`config.mk`:
```
export PLATFORM = ihp-sg13g2
export DESIGN_NAME = systolic_feed_ctrl_flat
export DESIGN_NICKNAME = d
export VERILOG_FILES = /design/src/rtl/systolic_pkg.sv /design/src/rtl/systolic_feed_ctrl_if.sv /design/src/rtl/systolic_feed_ctrl_skew_sched.sv /design/src/rtl/systolic_feed_ctrl.sv /design/src/flat_wrapper.sv
export SDC_FILE = /design/constraint.sdc
export NUM_CORES = 1
export LEC_CHECK = 0
export BUFFER_PORTS_ARGS = -buffer_cell sg13g2_buf_2
export CORE_AREA = 25 25 244 247
export DETAILED_ROUTE_END_ITERATION = 16
export DIE_AREA = 0 0 269 272
export HOLD_SLACK_MARGIN = 0.12
export SYNTH_ARGS = -nofsm -noshare
export SYNTH_HDL_FRONTEND = slang
export SYNTH_SLANG_ARGS = --single-unit
```
`constraint.sdc`:
```
create_clock -name clk -period 4.9 [get_ports clk]
set_clock_uncertainty 0.15 [all_clocks]
set_input_delay 0.98 -clock clk [delete_from_list [all_inputs] [get_ports clk]]
set_output_delay 0.98 -clock clk [all_outputs]
set_load 0.005 [all_outputs]
```
`src/rtl/systolic_pkg.sv`:
```
// Shared types and constants for the 2x2 systolic multiplier front end.
package systolic_pkg;

    localparam int DATA_W_DEF  = 8;
    localparam int ACC_W_DEF   = 16;
    localparam int NUM_SLOTS   = 8;
    localparam int FEED_CYCLES = 3;

    // Buffer slots follow the serial arrival order of the operand stream.
    localparam int A00 = 0;
    localparam int A01 = 1;
    localparam int A10 = 2;
    localparam int A11 = 3;
    localparam int B00 = 4;
    localparam int B01 = 5;
    localparam int B10 = 6;
    localparam int B11 = 7;

    typedef enum logic [2:0] {
        LOAD,
        CLEAR,
        FEED,
        DRAIN,
        DONE
    } state_e;

endpackage

```
`src/rtl/systolic_feed_ctrl_if.sv`:
```
// Operand stream, array edge and result stream signals of the feed controller.
interface systolic_feed_ctrl_if
    import systolic_pkg::*;
#(
    parameter int DATA_W = DATA_W_DEF,
    parameter int ACC_W  = ACC_W_DEF
);
    logic              in_valid;
    logic              in_ready;
    logic [DATA_W-1:0] in_data;

    logic [DATA_W-1:0] a_row0;
    logic [DATA_W-1:0] a_row1;
    logic [DATA_W-1:0] b_col0;
    logic [DATA_W-1:0] b_col1;
    logic              pe_clear;

    logic [ACC_W-1:0]  c00;
    logic [ACC_W-1:0]  c01;
    logic [ACC_W-1:0]  c10;
    logic [ACC_W-1:0]  c11;

    logic              res_valid;
    logic              res_ready;
    logic [ACC_W-1:0]  r00;
    logic [ACC_W-1:0]  r01;
    logic [ACC_W-1:0]  r10;
    logic [ACC_W-1:0]  r11;
    logic              busy;

    // master: the surroundings (source, array, sink); slave: the controller.
    modport master (
        output in_valid, in_data, res_ready, c00, c01, c10, c11,
        input  in_ready, a_row0, a_row1, b_col0, b_col1, pe_clear,
               res_valid, r00, r01, r10, r11, busy
    );

    modport slave (
        input  in_valid, in_data, res_ready, c00, c01, c10, c11,
        output in_ready, a_row0, a_row1, b_col0, b_col1, pe_clear,
               res_valid, r00, r01, r10, r11, busy
    );

endinterface

```
`src/rtl/systolic_feed_ctrl_skew_sched.sv`:
```
// Skewed operand schedule: maps feed index k and the buffered matrices to edge operands.
module skew_sched
    import systolic_pkg::*;
#(
    parameter int DATA_W = DATA_W_DEF
) (
    input  logic              en_i,
    input  logic [1:0]        k_i,
    input  logic [DATA_W-1:0] buf_i [NUM_SLOTS],
    output logic [DATA_W-1:0] a_row0_o,
    output logic [DATA_W-1:0] a_row1_o,
    output logic [DATA_W-1:0] b_col0_o,
    output logic [DATA_W-1:0] b_col1_o
);

    always_comb begin
        a_row0_o = '0;
        a_row1_o = '0;
        b_col0_o = '0;
        b_col1_o = '0;
        if (en_i) begin
            case (k_i)
                2'd0: begin
                    a_row0_o = buf_i[A00];
                    b_col0_o = buf_i[B00];
                end
                2'd1: begin
                    a_row0_o = buf_i[A01];
                    a_row1_o = buf_i[A10];
                    b_col0_o = buf_i[B10];
                    b_col1_o = buf_i[B01];
                end
                2'd2: begin
                    a_row1_o = buf_i[A11];
                    b_col1_o = buf_i[B11];
                end
                default: ;
            endcase
        end
    end

endmodule

```
`src/rtl/systolic_feed_ctrl.sv`:
```
// Front-end controller for the 2x2 systolic multiplier: buffers two matrices,
// feeds the skewed operands into the array and hands the captured products downstream.
module systolic_feed_ctrl
    import systolic_pkg::*;
#(
    parameter int DATA_W       = DATA_W_DEF,
    parameter int ACC_W        = ACC_W_DEF,
    parameter int DRAIN_CYCLES = 4
) (
    input  logic                clk,
    input  logic                reset,
    systolic_feed_ctrl_if.slave bus
);

    state_e            state_q;
    logic [2:0]        beat_cnt_q;
    logic [3:0]        cnt_q;
    logic [DATA_W-1:0] buf_q [NUM_SLOTS];

    logic [DATA_W-1:0] a_row0_q, a_row1_q, b_col0_q, b_col1_q;
    logic [DATA_W-1:0] a_row0_d, a_row1_d, b_col0_d, b_col1_d;
    logic              pe_clear_q;
    logic              res_valid_q;
    logic [ACC_W-1:0]  r00_q, r01_q, r10_q, r11_q;

    logic              sched_en;
    logic [1:0]        sched_k;

    // Operands are registered, so the schedule looks one feed step ahead of cnt_q.
    always_comb begin
        sched_en = 1'b0;
        sched_k  = '0;
        case (state_q)
            CLEAR: sched_en = 1'b1;
            FEED: begin
                if (cnt_q != 4'(FEED_CYCLES - 1)) begin
                    sched_en = 1'b1;
                    sched_k  = cnt_q[1:0] + 2'd1;
                end
            end
            default: ;
        endcase
    end

    skew_sched #(
        .DATA_W (DATA_W)
    ) u_skew_sched (
        .en_i     (sched_en),
        .k_i      (sched_k),
        .buf_i    (buf_q),
        .a_row0_o (a_row0_d),
        .a_row1_o (a_row1_d),
        .b_col0_o (b_col0_d),
        .b_col1_o (b_col1_d)
    );

    always_ff @(posedge clk or posedge reset) begin
        if (reset) begin
            state_q     <= LOAD;
            beat_cnt_q  <= '0;
            cnt_q       <= '0;
            pe_clear_q  <= 1'b0;
            a_row0_q    <= '0;
            a_row1_q    <= '0;
            b_col0_q    <= '0;
            b_col1_q    <= '0;
            res_valid_q <= 1'b0;
            r00_q       <= '0;
            r01_q       <= '0;
            r10_q       <= '0;
            r11_q       <= '0;
            for (int unsigned i = 0; i < NUM_SLOTS; i++) begin
                buf_q[i] <= '0;
            end
        end else begin
            pe_clear_q <= 1'b0;
            a_row0_q   <= a_row0_d;
            a_row1_q   <= a_row1_d;
            b_col0_q   <= b_col0_d;
            b_col1_q   <= b_col1_d;
            case (state_q)
                LOAD: begin
                    if (bus.in_valid) begin
                        buf_q[beat_cnt_q] <= bus.in_data;
                        if (beat_cnt_q == 3'(NUM_SLOTS - 1)) begin
                            beat_cnt_q <= '0;
                            pe_clear_q <= 1'b1;
                            state_q    <= CLEAR;
                        end else begin
                            beat_cnt_q <= beat_cnt_q + 3'd1;
                        end
                    end
                end
                CLEAR: begin
                    cnt_q   <= '0;
                    state_q <= FEED;
                end
                FEED: begin
                    if (cnt_q == 4'(FEED_CYCLES - 1)) begin
                        cnt_q   <= '0;
                        state_q <= DRAIN;
                    end else begin
                        cnt_q <= cnt_q + 4'd1;
                    end
                end
                DRAIN: begin
                    if (cnt_q == 4'(DRAIN_CYCLES - 1)) begin
                        cnt_q       <= '0;
                        res_valid_q <= 1'b1;
                        r00_q       <= bus.c00;
                        r01_q       <= bus.c01;
                        r10_q       <= bus.c10;
                        r11_q       <= bus.c11;
                        state_q     <= DONE;
                    end else begin
                        cnt_q <= cnt_q + 4'd1;
                    end
                end
                DONE: begin
                    if (bus.res_ready) begin
                        res_valid_q <= 1'b0;
                        state_q     <= LOAD;
                    end
                end
                default: state_q <= LOAD;
            endcase
        end
    end

    assign bus.in_ready  = (state_q == LOAD);
    assign bus.busy      = (state_q != LOAD);
    assign bus.pe_clear  = pe_clear_q;
    assign bus.a_row0    = a_row0_q;
    assign bus.a_row1    = a_row1_q;
    assign bus.b_col0    = b_col0_q;
    assign bus.b_col1    = b_col1_q;
    assign bus.res_valid = res_valid_q;
    assign bus.r00       = r00_q;
    assign bus.r01       = r01_q;
    assign bus.r10       = r10_q;
    assign bus.r11       = r11_q;

endmodule

```
`src/flat_wrapper.sv`:
```
// flat-port wrapper written by rule: the top's interface ports become plain ports
module systolic_feed_ctrl_flat import systolic_pkg::*;
#(
    parameter int DATA_W       = DATA_W_DEF,
    parameter int ACC_W        = ACC_W_DEF,
    parameter int DRAIN_CYCLES = 4
)
  (clk, reset, bus_in_valid, bus_in_data, bus_res_ready, bus_c00, bus_c01, bus_c10, bus_c11, bus_in_ready, bus_a_row0, bus_a_row1, bus_b_col0, bus_b_col1, bus_pe_clear, bus_res_valid, bus_r00, bus_r01, bus_r10, bus_r11, bus_busy);
  systolic_feed_ctrl_if #(.DATA_W(DATA_W), .ACC_W(ACC_W)) bus_i ();
  input  logic clk;
  input  logic reset;
  input wire logic [$bits(bus_i.in_valid)-1:0] bus_in_valid;
  input wire logic [$bits(bus_i.in_data)-1:0] bus_in_data;
  input wire logic [$bits(bus_i.res_ready)-1:0] bus_res_ready;
  input wire logic [$bits(bus_i.c00)-1:0] bus_c00;
  input wire logic [$bits(bus_i.c01)-1:0] bus_c01;
  input wire logic [$bits(bus_i.c10)-1:0] bus_c10;
  input wire logic [$bits(bus_i.c11)-1:0] bus_c11;
  output wire logic [$bits(bus_i.in_ready)-1:0] bus_in_ready;
  output wire logic [$bits(bus_i.a_row0)-1:0] bus_a_row0;
  output wire logic [$bits(bus_i.a_row1)-1:0] bus_a_row1;
  output wire logic [$bits(bus_i.b_col0)-1:0] bus_b_col0;
  output wire logic [$bits(bus_i.b_col1)-1:0] bus_b_col1;
  output wire logic [$bits(bus_i.pe_clear)-1:0] bus_pe_clear;
  output wire logic [$bits(bus_i.res_valid)-1:0] bus_res_valid;
  output wire logic [$bits(bus_i.r00)-1:0] bus_r00;
  output wire logic [$bits(bus_i.r01)-1:0] bus_r01;
  output wire logic [$bits(bus_i.r10)-1:0] bus_r10;
  output wire logic [$bits(bus_i.r11)-1:0] bus_r11;
  output wire logic [$bits(bus_i.busy)-1:0] bus_busy;
  assign bus_i.in_valid = bus_in_valid;
  assign bus_i.in_data = bus_in_data;
  assign bus_i.res_ready = bus_res_ready;
  assign bus_i.c00 = bus_c00;
  assign bus_i.c01 = bus_c01;
  assign bus_i.c10 = bus_c10;
  assign bus_i.c11 = bus_c11;
  assign bus_in_ready = bus_i.in_ready;
  assign bus_a_row0 = bus_i.a_row0;
  assign bus_a_row1 = bus_i.a_row1;
  assign bus_b_col0 = bus_i.b_col0;
  assign bus_b_col1 = bus_i.b_col1;
  assign bus_pe_clear = bus_i.pe_clear;
  assign bus_res_valid = bus_i.res_valid;
  assign bus_r00 = bus_i.r00;
  assign bus_r01 = bus_i.r01;
  assign bus_r10 = bus_i.r10;
  assign bus_r11 = bus_i.r11;
  assign bus_busy = bus_i.busy;
  systolic_feed_ctrl #(.DATA_W(DATA_W), .ACC_W(ACC_W), .DRAIN_CYCLES(DRAIN_CYCLES)) u_core (.clk(clk), .reset(reset), .bus(bus_i));
endmodule
```
After elaboration in Yosys (flattened, before gate mapping). Index checks and enable logic that the tools add are counted.

Register bits after elaboration: 172. Input port bits: 76. Output and inout bits: 100. Logic and storage cells: 83.

$add $sub $neg: 3. $lt $le $gt $ge: 2. Equal/unequal tests: 15. Muxes and demuxes: 31. Bitwise gates (word level): 1. Reductions and logical operators: 10.

Operator list (number): $bwmux W64 (1); $pmux W8 S2 (4); $mux W8 (5); $demux W8 S3 (1); $mux W3 (6); $pmux W3 S5 (1); $pmux W4 S3 (1); $eq A4 B2 Y1 const B (2); $mux W4 (2); $eq A3 B2 Y1 const B (2); $eq A3 B3 Y1 const B (2); $mux W1 (6); $ne A2 B1 Y1 const B (3); $reduce_bool A3 Y1 (2); $reduce_and A5 Y1 (1); $add A4 B1 Y4 const B (1); $ge A4 B4 Y1 const B (1); $lt A4 B1 Y1 const B (1); $mux W2 (2); $ne A2 B2 Y1 const B (2); $ne A4 B2 Y1 const B (1); $not A3 Y4 (1); $pmux W1 S2 (2); $reduce_and A2 Y1 (2); 10 further kinds (10).

Logic depth before layout (Yosys ltp). Gate-level depths: netlist (run 1).

Depth in word-level cells: 6. Mapped depth: 7. Gate-level depth less buffers: 4.

By module. From an unflattened synthesis (run 1), not the netlist that was laid out.

Cell total of the unflattened synthesis: 491. Area total of the unflattened synthesis: 12845.8 µm².

Modules (own cells, without submodules): systolic_feed_ctrl (instances 1, cells an instance 381, area an instance 11537.7 µm², seq. area each 8426.1 µm²); skew_sched (instances 1, cells an instance 110, area an instance 1308.2 µm², seq. area each 0.0 µm²).

Least setup slack after synthesis (run 1). Ideal clock, no wire load.

Kind: input-to-reg. Start: input bus_in_valid. End: register u_core.buf_q[32] in the netlist's numbering. Library setup time: 0.122 ns. Arrival time: 1.503 ns. Data required time: 4.628 ns. Setup slack: 3.125 ns. Cell stages on the path: 4. Buffers on the path: 1. Cells stage by stage: and4_1 and2_1 buf_4 mux2_1.

Word-level cells in the longest chain between the ends: 1.

Ends and longest elaborated chain: from (decl) (line flat_wrapper.sv:12) `input wire logic [$bits(bus_i.in_valid)-1:0] bus_in_valid;`; $reduce_and A2 Y1 (no line); to (signal, indexed assignment) (line systolic_feed_ctrl.sv:84) `buf_q[beat_cnt_q] <= bus.in_data;`; to (decl) (line systolic_feed_ctrl.sv:18) `logic [DATA_W-1:0] buf_q [NUM_SLOTS];`.

Every way passes these cells. A chain may end at the register's enable or synchronous reset.

Worst setup path in the final report (run 1).
Start: register u_core.state_q[1]. End: output bus_busy.

Word-level cells in the longest chain between the ends: 1.

Ends and longest elaborated chain: from (decl) (line systolic_feed_ctrl.sv:15) `state_e state_q;`; from (signal assigned) (line systolic_feed_ctrl.sv:59) `state_q <= LOAD;`; from (signal assigned) (line systolic_feed_ctrl.sv:88) `state_q <= CLEAR;`; from (signal assigned) (line systolic_feed_ctrl.sv:96) `state_q <= FEED;`; $reduce_bool A3 Y1 (line systolic_feed_ctrl.sv:131) `assign bus.busy = (state_q != LOAD);`; to (decl) (line flat_wrapper.sv:30) `output wire logic [$bits(bus_i.busy)-1:0] bus_busy;`.

Every way passes these cells.

==> results of run 1 <==
-- flip-flops by register name (all words and copies together), names as in the netlist, 4 cells and up --
| register | flops |
|---|---|
| u_core.bus.r11 | 16 |
| u_core.bus.b_col1 | 8 |
| u_core.bus.r10 | 16 |
| u_core.cnt_q | 4 |
| u_core.bus.b_col0 | 8 |
| u_core.bus.a_row0 | 8 |
| u_core.bus.r00 | 16 |
| u_core.buf_q | 64 |
| u_core.bus.r01 | 16 |
| u_core.bus.a_row1 | 8 |
-- power groups by stage --
stage               logic (mW)  clock network, mW  registers, mW
global route              1.15               1.53           2.94
floorplan                0.648                  0           2.89
global placement          1.05                  0           2.91
finish                    1.04               1.44           2.90
detailed placement        1.05                  0           2.92
CTS                       1.06               1.46           2.91
-- critical path, cell delays in order, from the launching register on --
cell      delay, ns
dfrbpq_1       0.22
buf_1          0.15
nor3_2         0.19
inv_1          0.06
buf_2          0.08
-- through the flow --
step           utilization, %  hold WS, ns  cell area, um2  power (mW)  setup WS [ns]
6_report                33.07       0.1390           15830       5.384          2.691
5_1_grt                 33.07       0.1564           15830       5.616          2.616
4_1_cts                 33.07       0.1316           15830       5.428          2.665
3_5_place_dp            29.79       0.1453           14260       3.968          2.329
3_3_place_gp            29.79       0.1429           14260       3.966          2.336
2_1_floorplan               -       0.1217           12800       3.542         0.6389
-- cells by family (layout without fill, tap and decap cells) --
group           count (synthesis)  count (layout)  share of synthesized area [%]
xor+xnor                        2               2                         0.2268
buf+inv                        65             319                          5.316
mux                           129             129                          18.29
simple gates                   60              60                          4.763
compound gates                 67              67                          5.580
flops                         172             172                          65.83
-- worst max path at each step --
| stage | startpoint | endpoint | cells after the start |
|---|---|---|---|
| 5_1_grt | u_core.state_q[1]$_DFFE_PP0P_ | bus_busy | 4 |
| 3_3_place_gp | bus_in_valid | u_core.buf_q[42]$_DFFE_PP0P_ | 4 |
| 4_1_cts | u_core.state_q[1]$_DFFE_PP0P_ | bus_busy | 4 |
| 3_5_place_dp | bus_in_valid | u_core.buf_q[40]$_DFFE_PP0P_ | 4 |
| 6_report | u_core.state_q[1]$_DFFE_PP0P_ | bus_busy | 4 |
| 2_1_floorplan | reset | u_core.beat_cnt_q[0]$_DFFE_PP0P_ | 1 |
-- metal layers --
layer	part of all wire, %	global-route usage, %
Metal5	0	0
Metal4	0.61	0
Metal3	49	8.467
Metal2	50	10.93
-- cell usage in the layout (no fill, tap or decap), types with 2 or more instances in the layout --
cell / count
nand2_2: 16
nand2b_1: 4
a21oi_2: 13
nor3_2: 3
nand2_1: 11
or2_1: 2
o21ai_1: 26
buf_8: 33
nand3_1: 3
buf_2: 176
a21oi_1: 9
mux2_1: 129
a22oi_1: 18
nor4_1: 3
xnor2_1: 2
dfrbpq_1: 172
nor2_1: 5
nor2b_1: 4
inv_1: 39
buf_1: 54
buf_16: 16
-- cells in the mapped netlist (6+ instances only) --
cell      number
buf_8          7
dfrbpq_1     172
o21ai_1       26
a21oi_2       13
buf_4         13
a21oi_1        9
mux2_1       129
nand2_1       11
buf_2          6
nand2_2       16
a22oi_1       18
buf_1         10
inv_1         27
-- cell type report --
cell class                 instances  area (um2)
sequential                       172        8426
fill                            2993       32050
clock buffer                      49        1504
inverter                          28       154.2
timing repair buffer             230        1989
multi-input combinational        258        3694
clock inverter                    12       65.32
==> flow_metrics.env, run 1 <==
export IMPL_hp_start="u_core.buf_q[15]$_DFFE_PP0P_"
export IMPL_switchingPower_mw=1.159
export IMPL_leakagePower_nw=2123
export IMPL_firstDrtPassIters=4
export IMPL_routabilityCongestion=0.6004
export IMPL_drv_slew=0
export IMPL_drive_above_1_share_pct=34.85
export IMPL_synth_yosys_seq_area_share_pct=65.83
export IMPL_netlist_instances=495
export IMPL_route_metal4_wl_um=163
export IMPL_synth_top_area_cell="dfrbpq_1"
export IMPL_pwr_share_comb_pct=19.3
export IMPL_max_freq_ghz=0.4526
export IMPL_post_route_drc_count=0
export IMPL_crit_arrival_ns=1.08
export IMPL_wire_per_inst_um=35.72
export IMPL_r2r_cells=5
export IMPL_tightest_slew_ns=1.031
export IMPL_outcome="finished, violations left"
export IMPL_synth_fp_nets=571
export IMPL_cts_max_level=5
export IMPL_root_buffer="buf_8"
export IMPL_r2r_setup_slack_ns=2.91
export IMPL_ys_seq_elements=172
export IMPL_layout_min_cycle_time_ns=2.209
export IMPL_synth_area_leaders="dfrbpq_1 66%, mux2_1 18%, o21ai_1 1.8%"
export IMPL_sw_frac_of_total_pct=21.53
export IMPL_tns_ns=0
export IMPL_slew_headroom_pct=58.90
export IMPL_grt_max_degree=17
export IMPL_start_util_pct=26.73
export IMPL_violations="fanout limit"
export IMPL_cts_resized=0
export IMPL_syn_area_per_cell_um2=25.86
export IMPL_dieHeight_um=272
export IMPL_viasPerCell=6.011
export IMPL_wl_mm=26.75
export IMPL_grt_pass1_vias=5005
export IMPL_grt_usage_pct=4.791
export IMPL_clock_latency_ns=0.37
export IMPL_cts_hold_buffers=0
export IMPL_drv_cap=0
export IMPL_p_int_mw=4.223
export IMPL_endpoint_kind="primary output"
export IMPL_routed_wl_metal3_mm=13.23
export IMPL_post_route_period_util_pct=45.09
export IMPL_cts_setup_buffers=0
export IMPL_cp_start_kind="register"
export IMPL_drtAntennaViolNets=0
export IMPL_io_pins=176
export IMPL_cp_required_ns=3.77
export IMPL_fp_row_count=58
export IMPL_setup_viol=0
export IMPL_min_to="u_core.bus.b_col0[7]$_DFF_PP0_"
export IMPL_grt_ovfl_total=0
export IMPL_synthDistinctLibCells=33
export IMPL_syn_area_mm2=0.01280
export IMPL_die_w_um=269
export IMPL_rsz0062_at_grt="false"
export IMPL_synth_top_area_share_pct=65.83
export IMPL_tap_cells=0
export IMPL_finalHoldViolCount=0
export IMPL_dieArea_mm2=0.07317
export IMPL_dp_hpwl_mm=20.57
export IMPL_metal2_length_mm=13.36
export IMPL_whs_path_depth=2
export IMPL_ir_drop_v=0.001808
export IMPL_path_max_fanout=6
export IMPL_yosysWarnings=1
export IMPL_cts_buffers=49
export IMPL_p_clk_share_pct=26.8
export IMPL_min_path_type="register to register"
export IMPL_ctsLongestPathBuffers=3
export IMPL_power_density_mw_per_mm2=340.0
export IMPL_vias=4502
export IMPL_syn_to_final_growth_pct=23.69
export IMPL_drtIter0Drc=145
export IMPL_p_seq_share_pct=53.9
export IMPL_antenna_cells=0
export IMPL_dp_cells=688
export IMPL_worstSetupPathType="register to primary output"
export IMPL_fanout_violations=1
export IMPL_cts_tree="built"
export IMPL_r2r_end="u_core.buf_q[42]$_DFFE_PP0P_"
export IMPL_grt_first_pass_wirelength_mm=39.05
export IMPL_antenna_found_initial=0
export IMPL_synthFlopType="dfrbpq_1"
export IMPL_cts_sinks=172
export IMPL_layout_nets=815
export IMPL_rr_startpoint="u_core.state_q[0]$_DFFE_PP0P_"
export IMPL_core_area_mm2=0.04788
export IMPL_layoutNonFillerInstCount=749
export IMPL_clk_pin_slew_ns=0.03
export IMPL_io_buffers=175
Note: power is estimated with default switching activity, not from simulation.
==> run 2, diff against run 1 <==
clock period = 1.8 ns   (was 4.9 ns; I/O delays follow)
==> flow_metrics.env, run 2 (synthesis gave the netlist of run 1 again) <==
export IMPL_post_route_period_util_pct=87.17
export IMPL_grt_first_pass_wirelength_mm=42.50
export IMPL_wl_mm=29.68
export IMPL_routed_wl_metal3_mm=14.02
export IMPL_syn_to_final_growth_pct=34.34
export IMPL_path_max_fanout=6
export IMPL_min_path_type="register to register"
export IMPL_placed_cell_area_mm2=0.01442
export IMPL_antenna_cells=0
export IMPL_crit_arrival_ns=1.06
export IMPL_layout_commonest_cell="buf_2"
export IMPL_cts_sinks=172
export IMPL_worstSetupPathType="register to primary output"
export IMPL_routabilityCongestion=0.5993
export IMPL_min_to="u_core.bus.a_row0[2]$_DFF_PP0_"
export IMPL_clock_latency_ns=0.38
export IMPL_setup_viol=0
export IMPL_rsz0062_at_grt="false"
export IMPL_hold_ws_ns=0.1450
export IMPL_tns_ns=0
export IMPL_wire_per_inst_um=35.33
export IMPL_io_pins=176
export IMPL_start_util_pct=26.73
export IMPL_cts_tree="built"
export IMPL_r2r_end="u_core.bus.r10[10]$_DFFE_PP0P_"
export IMPL_rr_startpoint="u_core.cnt_q[0]$_DFFE_PP0P_"
export IMPL_tightest_slew_ns=0.4361
export IMPL_r2r_cells=7
export IMPL_grt_ovfl_total=0
export IMPL_endpoint_kind="primary output"
export IMPL_r2r_setup_slack_ns=0.30
export IMPL_firstDrtPassIters=4
export IMPL_drtAntennaViolNets=0
export IMPL_cts_resized=0
export IMPL_die_w_um=269
export IMPL_drtIter0Drc=230
export IMPL_regMostFlops="u_core.buf_q"
export IMPL_clk_pin_slew_ns=0.03
export IMPL_root_buffer="buf_8"
export IMPL_dieHeight_um=272
export IMPL_worst_slack_ns=0.2309
export IMPL_viasPerCell=5.811
export IMPL_route_metal4_wl_um=159
export IMPL_drv_cap=0
export IMPL_fp_row_count=58
export IMPL_cts_buffers=49
export IMPL_whs_path_depth=2
export IMPL_dp_hpwl_mm=20.82
export IMPL_post_route_drc_count=0
export IMPL_dieArea_mm2=0.07317
export IMPL_outcome="finished, violations left"
export IMPL_core_area_mm2=0.04788
export IMPL_antenna_found_initial=0
export IMPL_cp_start_kind="register"
export IMPL_leakagePower_nw=2075
export IMPL_pre_cts_slack_ns=0.3206
export IMPL_power_density_mw_per_mm2=861.8
export IMPL_drv_slew=0
export IMPL_grt_max_degree=17
export IMPL_cts_max_level=5
export IMPL_grt_usage_pct=5.269
export IMPL_highest_layer="Metal5"
export IMPL_finalHoldViolCount=0
export IMPL_layout_nets=906
export IMPL_final_cell_mix="182 x buf_2, 172 x dfrbpq_1, 129 x mux2_1"
export IMPL_ctsLongestPathBuffers=3
export IMPL_max_freq_ghz=0.6373
export IMPL_largest_reg_flops=64
export IMPL_tap_cells=0
export IMPL_hp_start="u_core.buf_q[50]$_DFFE_PP0P_"
export IMPL_violations="fanout limit"
export IMPL_layout_min_cycle_time_ns=1.569
export IMPL_cp_required_ns=1.29
export IMPL_final_area_mm2=0.01720
export IMPL_grt_pass1_vias=5426
export IMPL_io_buffers=175
export IMPL_fanout_violations=1
export IMPL_slew_headroom_pct=82.61
export IMPL_drive_above_1_share_pct=32.02
export IMPL_vias=4881
export IMPL_metal2_length_mm=15.50
export IMPL_ir_drop_v=0.01507
export IMPL_fill_cells=2873
-- run 2: worst max-delay path: stages, from the launching register on --
cell and delay [ns]:
dfrbpq_1 0.20, buf_1 0.13, nor3_2 0.16, inv_1 0.10, buf_2 0.10
-- run 2: timing repair --
item | in CTS | in global routing
setup buffers | 0 | 0
hold buffers | 74 | 0
hold endpoints to repair | 132 | 0
-- run 2: worst max-delay path by stage --
stage,from,end,slack [ns],cells after the start
after global placement,u_core.state_q[1]$_DFFE_PP0P_,u_core.bus.a_row1[1]$_DFF_PP0_,0.33,6
after floorplan,reset,u_core.beat_cnt_q[0]$_DFFE_PP0P_,0.33,1
after CTS,u_core.state_q[1]$_DFFE_PP0P_,bus_busy,0.20,4
after detailed placement,u_core.state_q[0]$_DFFE_PP0P_,u_core.bus.r10[10]$_DFFE_PP0P_,0.32,7
after global routing,u_core.state_q[1]$_DFFE_PP0P_,bus_busy,0.15,4
final,u_core.state_q[1]$_DFFE_PP0P_,bus_busy,0.23,4
-- run 2: final cells by class --
cell class / instances / area [um2] / share of cell area (%)
Multi-Input combinational cell: 258 / 3694 / 21.48
Timing Repair Buffer: 321 / 3348 / 19.47
Sequential cell: 172 / 8426 / 49.00
Clock buffer: 49 / 1504 / 8.747
Inverter: 28 / 159.7 / 0.9285
Clock inverter: 12 / 65.32 / 0.3798
-- run 2: layer usage --
| metal | global-route usage, % | up-vias |
|---|---|---|
| Metal5 | 0 | - |
| Metal4 | 0 | 2 |
| Metal3 | 8.824 | 41 |
| Metal1 | - | 2528 |
| Metal2 | 12.65 | 2310 |
-- run 2: report_power, final --
group          switching, mW  total [mW]  internal, mW
sequential             0.550        7.92          7.37
combinational           1.39        2.98          1.59
clock                   1.26        3.92          2.66
total                   3.20        14.8          11.6
-- run 2: stage by stage --
stage	cells	total power, mW	util, %
final	840	14.82	35.92
after global routing	840	15.46	35.92
after CTS	840	14.90	35.92
after floorplan	495	9.594	-
after global placement	705	10.81	30.11
after detailed placement	705	10.83	30.11
==> run 3, diff against run 2 <==
clock period = 2 ns   (was 1.8 ns; I/O delays follow)
==> flow_metrics.env, run 3 (synthesis gave the netlist of run 1 again) <==
export IMPL_sw_frac_of_total_pct=21.50
export IMPL_endpoint_kind="primary output"
export IMPL_cts_buffers=49
export IMPL_layout_nets=890
export IMPL_tightest_slew_ns=0.4828
export IMPL_fanout_violations=1
export IMPL_post_route_period_util_pct=82.90
export IMPL_cp_required_ns=1.45
export IMPL_grt_first_pass_wirelength_mm=42.41
export IMPL_drtAntennaViolNets=0
export IMPL_p_clk_share_pct=26.5
export IMPL_setup_viol=0
export IMPL_largest_reg_flops=64
export IMPL_viasPerCell=5.797
export IMPL_finalPower_mw=13.30
export IMPL_routed_wl_metal3_mm=14.06
export IMPL_max_freq_ghz=0.6031
export IMPL_grt_pass1_vias=5339
export IMPL_layout_min_cycle_time_ns=1.658
export IMPL_hold_ws_ns=0.1423
export IMPL_switchingPower_mw=2.859
export IMPL_power_density_mw_per_mm2=780.6
export IMPL_wl_mm=29.33
export IMPL_rsz0062_at_grt="false"
export IMPL_antenna_found_initial=0
export IMPL_layout_commonest_cell="buf_2"
export IMPL_io_pins=176
export IMPL_cts_tree="built"
export IMPL_die_w_um=269
export IMPL_cts_max_level=5
export IMPL_cts_setup_buffers=0
export IMPL_p_int_mw=10.44
export IMPL_drv_slew=0
export IMPL_start_util_pct=26.73
export IMPL_fp_row_count=58
export IMPL_leakagePower_nw=2079
export IMPL_p_seq_share_pct=53.6
export IMPL_violations="fanout limit"
export IMPL_ctsLongestPathBuffers=3
export IMPL_cp_start_kind="register"
export IMPL_clock_latency_ns=0.37
export IMPL_io_buffers=175
export IMPL_worst_slack_ns=0.3420
export IMPL_grt_ovfl_total=0
export IMPL_regMostFlops="u_core.buf_q"
export IMPL_antenna_cells=0
export IMPL_dp_cells=697
export IMPL_outcome="finished, violations left"
export IMPL_final_util_pct=35.58
export IMPL_metal2_length_mm=15.13
export IMPL_pre_cts_slack_ns=0.4229
export IMPL_dp_hpwl_mm=21.07
export IMPL_placed_cell_area_mm2=0.01439
export IMPL_clk_pin_slew_ns=0.03
export IMPL_pwr_share_comb_pct=19.9
export IMPL_routabilityCongestion=0.5998
export IMPL_core_area_mm2=0.04788
export IMPL_cts_resized=0
export IMPL_dieHeight_um=272
export IMPL_tap_cells=0
export IMPL_firstDrtPassIters=4
export IMPL_cts_sinks=172
export IMPL_drtIter0Drc=189
export IMPL_slew_headroom_pct=80.74
export IMPL_grt_usage_pct=5.261
export IMPL_crit_arrival_ns=1.11
export IMPL_drv_cap=0
export IMPL_path_max_fanout=8
export IMPL_cts_hold_buffers=66
export IMPL_final_cell_mix="185 x buf_2, 172 x dfrbpq_1, 129 x mux2_1"
export IMPL_grt_max_degree=17
export IMPL_vias=4777
export IMPL_min_path_type="input pin to register"
export IMPL_route_metal4_wl_um=148
export IMPL_layoutNonFillerInstCount=824
export IMPL_worstSetupPathType="register to primary output"
export IMPL_ir_drop_v=0.01339
export IMPL_tns_ns=0
export IMPL_drive_above_1_share_pct=33.37
export IMPL_wire_per_inst_um=35.60
export IMPL_syn_to_final_growth_pct=33.08
export IMPL_final_area_mm2=0.01704
export IMPL_root_buffer="buf_8"
export IMPL_post_route_drc_count=0
export IMPL_dieArea_mm2=0.07317
export IMPL_finalHoldViolCount=0
## run 3: critical path, cell delays in order, from the launching register on
cell and delay, ns:
dfrbpq_1 0.23, buf_2 0.14, nor3_2 0.21, inv_1 0.06
buf_2 0.08
## run 3: path summary, 6_finish.rpt
path                       cells past startpoint                               end                     startpoint  slack, ns
max                                            4                          bus_busy  u_core.state_q[1]$_DFFE_PP0P_       0.34
max reg2reg                                    6    u_core.bus.b_col0[2]$_DFF_PP0_    u_core.cnt_q[1]$_DFFE_PP0P_       0.41
max in group asynchronous                      6    u_core.bus.a_row1[5]$_DFF_PP0_                          reset       0.61
min                                            3  u_core.beat_cnt_q[1]$_DFFE_PP0P_                   bus_in_valid       0.14
min in group asynchronous                      3     u_core.bus.r11[4]$_DFFE_PP0P_                          reset       0.54
min reg2reg                                    2    u_core.bus.a_row0[2]$_DFF_PP0_   u_core.buf_q[50]$_DFFE_PP0P_       0.15
## run 3: per-layer routing
layer | part of all wire [%] | track usage [%] | vias up
Metal1 | - | - | 2503
Metal5 | 0 | 0 | -
Metal4 | 0.50 | 0 | 0
Metal3 | 48 | 9.027 | 28
Metal2 | 52 | 12.35 | 2246
## run 3: area by class of cell
cell class | count | area (um2)
fillers | 2899 | 30850
flip-flops and latches | 172 | 8426
multi-input cells | 258 | 3694
repair buffers | 305 | 3186
clock buffers | 49 | 1504
inverters | 28 | 159.7
clock inverters | 12 | 65.32
## run 3: power by group through the flow
stage	Clock (mW)	Combinational (mW)	Sequential, mW
floorplan	0	1.59	7.05
global placement	0	2.54	7.16
detailed placement	0	2.56	7.17
CTS	3.56	2.66	7.14
global route	3.71	2.93	7.25
finish	3.52	2.65	7.13
